File: src/rtl/cmp_seq_ctrl.sv
// cmp_seq_ctrl: compares two W-bit operands for equality and unsigned
// magnitude by walking them MSB-first through one shared external 2-bit
// equality slice (eq2), one slice per clock, and stopping at the first
// slice that differs. Results are registered and flagged by a one-cycle
// done pulse; a new start is accepted only while ready is high.

module cmp_seq_ctrl #(
    parameter int W = 8
) (
    input  logic         clk,
    input  logic         rst_n,
    input  logic         start,
    input  logic [W-1:0] a,
    input  logic [W-1:0] b,
    output logic [1:0]   sl_a,
    output logic [1:0]   sl_b,
    input  logic         sl_eq,
    output logic         ready,
    output logic         done,
    output logic         a_eq_b,
    output logic         a_gt_b
);

    localparam int S  = W / 2;
    localparam int IW = (S > 1) ? $clog2(S) : 1;

    typedef enum logic [1:0] {
        IDLE = 2'd0,
        COMP = 2'd1,
        DONE = 2'd2
    } state_t;

    state_t          state;
    state_t          state_nxt;
    logic [W-1:0]    ra;
    logic [W-1:0]    rb;
    logic [IW-1:0]   idx;
    logic            last_slice;

    assign last_slice = (idx == '0);
    assign ready      = (state == IDLE);
    assign done       = (state == DONE);

    // State register; reset drops straight back to IDLE, aborting any compare.
    always_ff @(posedge clk or negedge rst_n) begin
        if (!rst_n) begin
            state <= IDLE;
        end else begin
            // NOTE: sequential state uses non-blocking (<=) so every register
            // samples pre-edge values, independent of statement order.
            state <= state_nxt;
        end
    end

    // Next-state logic: leave COMP on the first mismatch or after the LSB slice.
    always_comb begin
        // NOTE: default assigned first so no path through the case leaves
        // state_nxt unassigned, which would infer a latch.
        state_nxt = state;
        case (state)
            IDLE:    if (start) state_nxt = COMP;
            COMP:    if (!sl_eq || last_slice) state_nxt = DONE;
            DONE:    state_nxt = IDLE;
            default: state_nxt = IDLE;
        endcase
    end

    // Slice mux towards eq2: current slice of the captured operands, zero outside COMP.
    always_comb begin
        sl_a = 2'b00;
        sl_b = 2'b00;
        if (state == COMP) begin
            for (int i = 0; i < S; i++) begin
                if (idx == IW'(i)) begin
                    sl_a = ra[2*i +: 2];
                    sl_b = rb[2*i +: 2];
                end
            end
        end
    end

    // Operand capture, slice walk and result registers; results persist across starts.
    always_ff @(posedge clk or negedge rst_n) begin
        if (!rst_n) begin
            // NOTE: operand/index registers are reset too, so sl_a/sl_b and the
            // results are fully defined straight out of reset.
            ra     <= '0;
            rb     <= '0;
            idx    <= '0;
            a_eq_b <= 1'b0;
            a_gt_b <= 1'b0;
        end else begin
            case (state)
                IDLE: begin
                    if (start) begin
                        ra  <= a;
                        rb  <= b;
                        idx <= IW'(S - 1);
                    end
                end
                COMP: begin
                    if (!sl_eq) begin
                        a_eq_b <= 1'b0;
                        a_gt_b <= (sl_a > sl_b);
                    end else if (last_slice) begin
                        a_eq_b <= 1'b1;
                        a_gt_b <= 1'b0;
                    end else begin
                        idx <= idx - IW'(1);
                    end
                end
                default: ;
            endcase
        end
    end

endmodule

File: config.mk
export PLATFORM = asap7
export DESIGN_NAME = cmp_seq_ctrl
export DESIGN_NICKNAME = d
export VERILOG_FILES = /design/src/rtl/cmp_seq_ctrl.sv
export SDC_FILE = /design/constraint.sdc
export NUM_CORES = 1
export LEC_CHECK = 0
export ABC_AREA = 1
export BUFFER_PORTS_ARGS = -buffer_cell BUFx4_ASAP7_75t_R
export CAP_MARGIN = 10
export CORE_ASPECT_RATIO = 1.75
export CORE_MARGIN = 1
export CORE_UTILIZATION = 60
export CORNER = TC
export CTS_BUF_LIST = BUFx4_ASAP7_75t_R BUFx8_ASAP7_75t_R
export DETAILED_ROUTE_END_ITERATION = 8
export GPL_ROUTABILITY_DRIVEN = 0
export MAX_ROUTING_LAYER = M5
export PLACE_DENSITY_LB_ADDON = 0.05
export SYNTH_ARGS = -nofsm -noshare
export SYNTH_HDL_FRONTEND = slang
export SYNTH_SLANG_ARGS = --single-unit
File: constraint.sdc
# times in ps, capacitances in fF
create_clock -name clk -period 605 [get_ports clk]
set_input_delay 60.5 -clock clk [delete_from_list [all_inputs] [get_ports clk]]
set_output_delay 60.5 -clock clk [all_outputs]
set_load 10 [all_outputs]
Word level (Yosys, flattened, before mapping)
Cells that the tools add are included.
{"block": "word_totals", "in_bits": 20, "ff_bits": 22, "out_inout_bits": 8, "wordCells": 48}
{"block": "op_classes", "n_eq_ne": 10, "reduce_logical": 9, "n_lt_le_gt_ge": 1, "addsub": 1, "muxes": 21}
{"cell": "2-bit 2-to-1 mux", "n": 15}
{"cell": "2-bit != test (second input constant)", "n": 4}
{"cell": "2-bit case mux with 2 select lines", "n": 2}
{"cell": "2-bit equality test (second input constant)", "n": 3}
{"cell": "2-bit AND reduction", "n": 3}
{"cell": "2-bit by 1-bit equality test with 1-bit output (second input constant)", "n": 2}
{"cell": "2-bit logical NOT", "n": 2}
{"cell": "1-bit 2-to-1 mux", "n": 4}
{"cell": "4-bit AND reduction", "n": 1}
{"cell": "2-bit greater-than comparator", "n": 1}
{"cell": "2-bit by 1-bit != test with 1-bit output (second input constant)", "n": 1}
{"cell": "2-bit nonzero test", "n": 1}
{"cell": "2-bit by 1-bit subtractor with 2-bit output (second input constant)", "n": 1}
{"cell": "1-bit logical NOT", "n": 1}
{"cell": "1-bit logical OR", "n": 1}

Depth between registers and ports, before layout
Gate-level depths: netlist of the first run.
{"block": "depth", "word_depth": 8, "mapped_depth": 8, "depth_no_buf": 7}

Least setup slack after synthesis of the first run
OpenSTA, ideal clock, no wires.
{"block": "synth_timing", "kind": "register to output", "start": "register idx[0]", "end": "output sl_a[1]", "stages_incl_launch_ff": 6, "path_slack_ps": 330.1, "required_ps": 544.5, "t_arrival_ps": 214.4, "path_buffers": 1, "cell_sequence": "DFFASRHQNx1 BUFx6f INVx1 AND3x1 OAI21x1 INVx1"}
{"block": "synth_via", "elab_chain_cells": 6, "word_cells_on_any_way": 9, "cone_classes": "eq/ne (3); mux (5); reduce/logical (1)"}
{"element": "start: declaration", "line_no": "37", "source": "logic [IW-1:0] idx;"}
{"element": "start signal: assignment", "line_no": "98", "source": "idx <= IW'(S - 1);"}
{"element": "start signal: assignment", "line_no": "109", "source": "idx <= idx - IW'(1);"}
{"element": "2-bit logical NOT", "line_no": "74", "source": "if (idx == IW'(i)) begin"}
{"element": "2-bit 2-to-1 mux (3 in series)", "line_no": "74"}
{"element": "2-bit 2-to-1 mux (*)", "line_no": "74"}
{"element": "2-bit 2-to-1 mux (*)", "line_no": "72", "source": "if (state == COMP) begin"}
{"element": "end: declaration", "line_no": "15", "source": "output logic [1:0] sl_a,"}
Mark *: on every way between the ends. The rest lies on a longest branch, timed or not.

Worst setup path after layout of the first run
{"block": "layout_timing", "start": "register idx[0]", "end": "output sl_b[0]"}
{"block": "layout_via", "elab_chain_cells": 6, "word_cells_on_any_way": 9, "cone_classes": "eq/ne (3); mux (5); reduce/logical (1)"}
{"element": "2-bit logical NOT", "line_no": "74"}
{"element": "2-bit 2-to-1 mux (3 in series)", "line_no": "74"}
{"element": "2-bit 2-to-1 mux (*)", "line_no": "74"}
{"element": "2-bit 2-to-1 mux (*)", "line_no": "72"}
{"element": "end: declaration", "line_no": "16", "source": "output logic [1:0] sl_b,"}
Marked as above.

==> results of run 1 <==
==> routing by layer <==
layer | track usage | up-vias | share of wire | wire length, um
M1 | - | 477 | - | -
M2 | 0.1296 | 616 | 0.32 | 92
M3 | 0.1540 | 55 | 0.56 | 163
M4 | 0.01743 | 18 | 0.062 | 18
M5 | 0.02845 | 0 | 0.052 | 15
M6 | - | 0 | 0 | 0
M7 | - | - | 0 | 0
==> cell type report <==
class	count	area share
Sequential cell	22	0.3683
Multi-Input combinational cell	78	0.3323
Timing Repair Buffer	28	0.1256
Tap cell	52	0.06697
Inverter	23	0.04765
Tie cell	22	0.04250
Clock buffer	3	0.01352
Clock inverter	1	0.003220
==> per-stage QoR <==
step           worst slack [ps]  total power (W)
2_1_floorplan             330.1        0.0002241
3_3_place_gp              293.6        0.0002411
3_5_place_dp              288.6        0.0002435
4_1_cts                   228.7        0.0002658
5_1_grt                   220.1        0.0002740
6_report                  228.6        0.0002651
==> flip-flops by register name, indices dropped and copies added, names as in the netlist <==
name    count
a_gt_b      1
idx         2
a_eq_b      1
ra          8
state       2
rb          8
==> cell usage after synthesis (2+ instances only) <==
cell,instances,area [um2]
AND3x1,5,0.4374
AO21x1,19,1.662
AOI21x1,9,1.050
BUFx2,3,0.2187
DFFASRHQNx1,22,8.340
INVx1,20,0.8748
INVx3,2,0.1458
NAND2x1,6,0.5249
NAND3x1,2,0.3208
NOR2x1,23,2.012
OAI21x1,5,0.5832
OR3x1,4,0.3499
==> placed cells by master, fill, tap and decap left out <==
cell,netlist,layout
AND2x2,1,1
AND2x4,1,1
AND3x1,5,5
AO21x1,19,19
AO21x2,1,1
AOI21x1,9,9
BUFx3,1,1
BUFx4,0,30
DFFASRHQNx1,22,22
INVx1,20,20
INVx2,1,1
INVx3,2,3
NAND2x1,6,6
NAND3x1,2,2
NOR2x1,23,23
NOR2x2,1,1
OA21x2,1,1
OAI21x1,5,5
OR3x1,4,4
TIEHIx1,1,22
==> where the power goes <==
| group | total [W] | switching (W) | internal (W) | leakage [nW] |
|---|---|---|---|---|
| registers | 0.0000968 | 0.0000253 | 0.0000714 | 3.76 |
| logic | 0.000145 | 0.0000865 | 0.0000589 | 9.95 |
| clock network | 0.0000229 | 0.0000132 | 0.00000971 | 0.435 |
==> logic make-up after synthesis <==
family                 Yosys count  synth area share
AO/OA/AOI/OAI                   35            0.1977
buffers and inverters           29            0.1013
flip-flops                      22            0.4712
other                            1          0.002471
AND/OR/NAND/NOR                 43            0.2273
==> how the worst max path moves through the flow <==
stage | end | slack, ps
after floorplan | sl_a[1] | 330
final | sl_b[0] | 229
after global placement | sl_b[0] | 294
after CTS | sl_b[0] | 229
after detailed placement | sl_b[0] | 289
after global routing | sl_b[0] | 220
==> results.md, run 1 <==
- CP cell instances: NAND2x1 > INVx1 > AOI21x1 > AOI21x1 > BUFx4
- Reg2reg end: idx[0]
- Sequential-to-total area share from yosys stat: 0.4712
- Post-synth cell types: 22
- Ant. Diodes: 0
- Delay-heaviest family, CP: flip-flops
- RSZ-0062 raised after global routing: false
- Clk_skew: 2.532 ps
- # rows: 26
- # port buffers: 27
- Final WL: 289 um
- Clk Latency, worst-skew pair: roughly 52 ps
- Placed Area: 22.26 um2
- Mean Syn Cell Area: 0.1362 um2
- CTS clk-pin slew, worst paths: 24 ps
- Global route overflow: 0
- Hold WS: 10.03 ps
- Final min period: 376.4 ps
- MaxCap Viol Count: 0
- VDD IR max: 3.951 mV
- Core area: 28.43 um2
- LEAKAGE: 14.14 nW
- Most common cell on crit path: AOI21x1
- Slowest CP cell: DFFASRHQNx1
- Worst R2R Path Depth: 6
- Fraction of layout cells with a size suffix above 1: 0.2260
- Starting Density: 0.6226
- Post-DP HPWL: 240.9 um
- Type of destination of the critical path: output port
- Netlist Area Pre-Place: 17.70 um2
- Worst Setup Start Kind: flop
- Non-Filler Instances: approximately 230
- Rel. slew slack: 0.5698
- # clock sinks: 22
- Crit-path max FO: 13
- TritonCTS Buffers: 3
- Worst path depth: 5
- Storage element area: 8.340 um2
- Yosys reg bits: 22
- # IOs: 28
- Vias per cell: approximately 5.1
- Async S/R FF share, synth: 1.000
- Drt first pass iters: 2
- Sum Neg Setup Slack: 0 ps
- Crit path launch: idx[0]
- Global router's overall resource usage: 0.08947
- Vias in the first global route: 1201
- H-tree levels: 1
- Largest net degree at the start of global routing: 34
- Placed Cells: ~230
- Residual DRC count: 0
- Global-route wire length before repair: 497 um
- Post-CTS sizing: 0
- Critical Path AT: 316 ps
- Final worst path period share: 0.6222
- Total power per unit cell area: 11710 nW/um2
- Critical path required time: roughly 540 ps
- Area of the multi-input gates: 7.523 um2
- Total number of vias: about 1200
- CP Class: flop to output port
- Cts hold-fix bufs: 0
- CTS tree: built
- Drt initial violations: 13
- Setup violators final: 0
- Filler Cell Count: between 150 and 200
- Hold Crit Class: input pin to asynchronous set/reset pin
- Synthesized instance count: 130
- Max Clock Freq: approximately 2700 MHz
- Max stage delay on crit path: 116 ps
- Pins Over Slew Limit: 0
- Synth Flop Type: DFFASRHQNx1
- Outcome: complete, no violations
- Flop2flop setup slack: 293 ps
- Tightest Pin Transition: 137.6 ps
- Post-DRT Antenna Nets: 0
- DR WL/cell: about 1.3 um
- Die height: between 9 and 10 um
- Root buffer cell: BUFx4
- Max Root-Sink Buffers: 2
- Design area: 22.64 um2
- Final hold vios: 0
- Total setup buffers inserted after CTS: 0
- Die W: ~6 um
- Die area: ~56 um2
- Post-layout util: 0.7964
- Final nets: 198
- Synth warnings: 1
- R2R Path Start: idx[0]
- Syn-to-layout area delta: 27.92%
- CP bufs+invs: 2
No activity file was read; power rests on OpenSTA's default activity.
==> inputs of run 2 (changes only) <==
Settings changed: CORE_UTILIZATION 60 to 51.
Clock period 605 ps to 320 ps, I/O delays scaled along.
==> results.md, run 2 (synthesized netlist as in run 1, its figures left out) <==
- Pins Over Slew Limit: 0 (unchanged)
- VDD IR max: 6.481 mV (+64%)
- Post-DRT Antenna Nets: 0 (unchanged)
- # rows: 28 (+7.7%)
- Largest registers: ra x8, rb x8
- WHS Endpoint: rb[0]
- Crit-path max FO: 11 (-2)
- Critical path required time: 288 ps (-257 ps)
- Max Clock Freq: 3206 MHz
- LEAKAGE: 14.91 nW (+5.4%)
- WHS Path Cells: 2
- Outcome: complete, no violations
- Reg2reg end: idx[0]
- Die W: 6.453 um (+5.7%)
- Final worst path period share: 0.9746
- DR WL/cell: 1.349 um (+6.9%)
- Global route overflow: 0 (unchanged)
- Ant. Diodes: 0 (unchanged)
- # port buffers: 27 (unchanged)
- Global router's overall resource usage: 0.08945 (about the same)
- Syn-to-layout area delta: 31.88%
- Critical Path AT: 280 ps (-36 ps)
- Worst R2R Path Depth: 6 (unchanged)
- MaxCap Viol Count: 0 (unchanged)
- Final hold vios: 0 (unchanged)
- Dpl ws: 66.05 ps (-222.6 ps)
- Global-route wire length before repair: 560 um (+13%)
- Vias in the first global route: 1262 (+5.1%)
- Commonest non-fill, non-tap cell in the layout: BUFx4
- Slowest CP cell: DFFASRHQNx1
- Type of destination of the critical path: output port
- Most frequent cells in the layout: 30 x BUFx4, 23 x NOR2x1, 22 x DFFASRHQNx1, 22 x TIEHIx1, 20 x INVx1
- Rel. slew slack: 0.7163 (+0.1465)
- Clk Latency, worst-skew pair: 53 ps (about the same)
- Worst Setup Start Kind: flop
- Residual DRC count: 0 (unchanged)
- H-tree levels: 1 (unchanged)
- Setup violators final: 0 (unchanged)
- Max Root-Sink Buffers: 2 (unchanged)
- CP cell instances: BUFx4f > INVx1 > AND3x1 > OAI21x1 > INVx1 > BUFx4
- R2R Path Start: idx[0]
- Most common cell on crit path: INVx1
- Core area: 33.07 um2 (+16%)
- Die area: 63.19 um2 (+13%)
- Vias per cell: 5.176 (+1.7%)
- Hold Crit Class: input pin to flop
- Hold path start: b[0]
- Drt initial violations: 25 (+12)
- Root buffer cell: BUFx4
- Total power per unit cell area: 22150 nW/um2 (+89%)
- Die height: 9.793 um (+6.6%)
- Filler Cell Count: 201 (+32%)
- CTS clk-pin slew, worst paths: 24 ps (about the same)
- Largest net degree at the start of global routing: 25 (-26%)
- CTS tree: built
- Fin worst setup slack: 8.120 ps (-220.5 ps)
- Final WL: 321 um (+11%)
- Clk_skew: 3.370 ps (+0.8381 ps)
- Final nets: 203 (+2.5%)
- # IOs: 28 (unchanged)
- # clock sinks: 22 (unchanged)
- Flop2flop setup slack: 70 ps (-223 ps)
- TritonCTS Buffers: 3 (unchanged)
- Final min period: 311.9 ps
- Post-DP HPWL: 259.1 um (+7.6%)
- Total number of vias: 1232 (+5.7%)
- Starting Density: 0.5353 (-0.08728)
- Post-layout util: 0.7059 (-0.09050)
- Tightest Pin Transition: 90.77 ps (-46.88 ps)
- Drt first pass iters: 3 (+1)
- CP Class: flop to output port
- Fraction of layout cells with a size suffix above 1: 0.2473 (+0.02126)
- Max stage delay on crit path: 78 ps (-38 ps)
## run 2: changes by cell type in the layout (fill, tap and decap cells not counted), sizes merged
cell | before | now
BUF | 31 | 37
INV | 24 | 23
## run 2: cell type report
cell class / count / area [um2] / share of cell area
clock buffer: 4 / 0.4811 / 0.02061
inverter: 23 / 1.079 / 0.04622
multi-input combinational: 78 / 7.523 / 0.3223
sequential: 22 / 8.340 / 0.3573
tap: 56 / 1.633 / 0.06996
tie: 22 / 0.9623 / 0.04122
timing repair buffer: 33 / 3.324 / 0.1424
## run 2: worst max-delay path: cells and delay by family, from the launching register on
kind	cells	cell delay [ps]
AOI/OAI and AO/OA	1	16
and+or+nand+nor	1	29
buffers and inverters	4	101
DFF	1	78
## run 2: stage by stage
stage | std cells | cell area [um2] | setup TNS, ps | hold slack, ps | power (W)
global placement | 231 | 22.61 | 0 | 43.10 | 0.0004627
floorplan | 151 | 18.62 | 0 | 10.84 | 0.0004237
global route | 238 | 23.34 | -0.1050 | 3.093 | 0.0005360
detailed placement | 231 | 22.61 | 0 | 43.79 | 0.0004672
finish | 238 | 23.34 | 0 | 4.207 | 0.0005170
CTS | 238 | 23.31 | 0 | 4.443 | 0.0005187
## run 2: timing repair
item	CTS	global route
setup buffers	0	0
resized for setup	0	1
endpoints found under the setup margin	0	4
hold endpoints to repair	22	0
hold buffers	3	0
## run 2: power by group
part           leakage, nW  internal (W)  switching, W
combinational         10.6      0.000116      0.000180
clock                0.597     0.0000274     0.0000239
sequential            3.76      0.000135     0.0000346
total                 14.9      0.000279      0.000238
## run 2: how the worst max path moves through the flow
stage / end / depth (start not counted) / startpoint
2_1_floorplan: a_gt_b / 6 / idx[0]
3_3_place_gp: sl_b[0] / 6 / idx[0]
3_5_place_dp: sl_a[1] / 6 / idx[0]
4_1_cts: sl_a[1] / 6 / idx[0]
5_1_grt: sl_a[1] / 6 / idx[0]
6_report: sl_a[1] / 6 / idx[0]
## run 2: layer usage
metal / global-route usage / vias to the layer above / wire (um)
M5: 0.03113 / 0 / 16
M6: - / 0 / 0
M7: - / - / 0
M2: 0.1314 / 670 / 106
M4: 0.01597 / 18 / 19
M3: 0.1529 / 57 / 178
M1: - / 487 / -
==> inputs of run 3 (changes only) <==
Settings changed: CORE_UTILIZATION 51 to 49, CTS_BUF_LIST BUFx4_ASAP7_75t_R BUFx8_ASAP7_75t_R to not set.
==> results.md, run 3 (synthesized netlist as in run 1, its figures left out) <==
- Largest registers: ra x8, rb x8
- Hold WS: 4.819 ps (+0.6124 ps)
- RSZ-0062 raised after global routing: false
- DR WL/cell: 1.285 um (-4.8%)
- LEAKAGE: 14.52 nW (-2.6%)
- Residual DRC count: 0 (unchanged)
- Drt first pass iters: 2 (-1)
- Clk Latency, worst-skew pair: 47 ps (-6 ps)
- Total number of vias: 1173 (-4.8%)
- Filler Cell Count: 226 (+12%)
- H-tree levels: 1 (unchanged)
- Final min period: 302.5 ps (-9.392 ps)
- Worst Setup Start Kind: flop
- Dpl ws: 77.22 ps (+11.17 ps)
- Vias in the first global route: 1210 (-4.1%)
- MaxCap Viol Count: 0 (unchanged)
- Syn-to-layout area delta: 30.81%
- Sum Neg Setup Slack: 0 ps (unchanged)
- Largest net degree at the start of global routing: 33 (+32%)
- Max Clock Freq: 3306 MHz (+3.1%)
- Most frequent cells in the layout: 27 x BUFx4, 23 x NOR2x1, 22 x DFFASRHQNx1, 22 x TIEHIx1, 20 x INVx1
- Pins Over Slew Limit: 0 (unchanged)
- Global router's overall resource usage: 0.08181 (-0.007643)
- Die height: 9.950 um (+1.6%)
- Outcome: complete, no violations
- Total power per unit cell area: 21850 nW/um2 (-1.4%)
- CTS clk-pin slew, worst paths: 37 ps (+13 ps)
- Vias per cell: 4.908 (-5.2%)
- # IOs: 28 (unchanged)
- Hold Crit Class: input pin to flop
- Final hold vios: 0 (unchanged)
- Critical Path AT: 270 ps (-9 ps)
- Global-route wire length before repair: 524 um (-6.4%)
- Type of destination of the critical path: output port
- Final WL: 307 um (-4.4%)
- Commonest non-fill, non-tap cell in the layout: BUFx4
- Post-DP HPWL: 251.3 um (-3.0%)
- Clk_skew: 3.707 ps (+0.3375 ps)
- Crit-path max FO: 12 (+1)
- Ant. Diodes: 0 (unchanged)
- # port buffers: 27 (unchanged)
- Total setup buffers inserted after CTS: 0 (unchanged)
- Root buffer cell: BUFx2
- Core area: 35.09 um2 (+6.1%)
- Placed Area: 22.61 um2 (unchanged)
- Global route overflow: 0 (unchanged)
- Final worst path period share: 0.9453 (-0.02935)
- Tightest Pin Transition: 102.4 ps (+11.63 ps)
- Placed Cells: 233 (+0.87%)
- Max Root-Sink Buffers: 2 (unchanged)
- Starting Density: 0.5044 (-0.03092)
- Setup violators final: 0 (unchanged)
- Fraction of layout cells with a size suffix above 1: 0.2431 (-0.004159)
- CP Class: flop to output port
- Die W: 6.543 um (+1.4%)
- Rel. slew slack: 0.6800 (-0.03634)
- # clock sinks: 22 (unchanged)
- Post-CTS sizing: 0 (unchanged)
- Critical path required time: 288 ps (about the same)
- Design area: 23.15 um2 (-0.81%)
- Die area: 65.10 um2 (+3.0%)
- Cts hold-fix bufs: 1 (-2)
- TritonCTS Buffers: 3 (unchanged)
- VDD IR max: 6.825 mV (+5.3%)
- Non-Filler Instances: 239 (+0.42%)
- # rows: 29 (+3.6%)
- Drt initial violations: 35 (+40%)
- Final nets: 202 (-0.49%)
- Fin worst setup slack: 17.51 ps (+9.392 ps)
- CTS tree: built
- Post-DRT Antenna Nets: 0 (unchanged)
-- run 3: cell count changes in the layout (fill, tap and decap cells not counted), sizes merged --
cell / change
BUF: -1
-- run 3: cell type report --
cell class	count	area, um2	share of cell area
flip-flops and latches	22	8.340	0.3602
clock buffers	4	0.3937	0.01700
repair buffers	32	3.164	0.1367
tie cells	22	0.9623	0.04156
multi-input cells	78	7.523	0.3249
well taps	58	1.691	0.07305
inverters	23	1.079	0.04660
-- run 3: worst paths after layout --
check / start / endpoint / slack (ps) / cells past startpoint
min in group asynchronous: rst_n / state[0] / 16 / 3
worst max-delay path: idx[0] / sl_b[1] / 18 / 6
max in group asynchronous: rst_n / ra[0] / 284 / 3
worst min register to register: a_eq_b / a_eq_b / 68 / 2
worst min-delay path: b[6] / rb[6] / 5 / 2
worst max register to register: state[0] / idx[0] / 78 / 6
-- run 3: worst max-delay path, cell delays in order, from the launching register on --
cell and delay [ps]:
DFFASRHQNx1 68, BUFx3 39, NOR2x2 27, INVx3 13, OAI21x1 11, AOI21x1 21, BUFx4 40
-- run 3: power breakdown --
part / internal (W) / leakage (nW) / switching [W]
sequential: 0.000135 / 3.76 / 0.0000320
combinational: 0.000114 / 10.3 / 0.000181
clock: 0.0000202 / 0.443 / 0.0000239
-- run 3: through the flow --
step                      utilization  total power, W
after floorplan                     -       0.0004237
after global placement         0.6444       0.0004615
after detailed placement       0.6444       0.0004657
after CTS                      0.6577       0.0005094
after global routing           0.6597       0.0005262
final                          0.6597       0.0005059
-- run 3: metal layers --
layer	vias up	part of all wire	GRT usage	wire [um]
M7	-	0	-	0
M6	0	0	-	0
M5	0	0.042	0.02248	13
M4	16	0.062	0.01773	19
M3	47	0.56	0.1422	172
M2	625	0.33	0.1195	102
M1	485	-	-	-
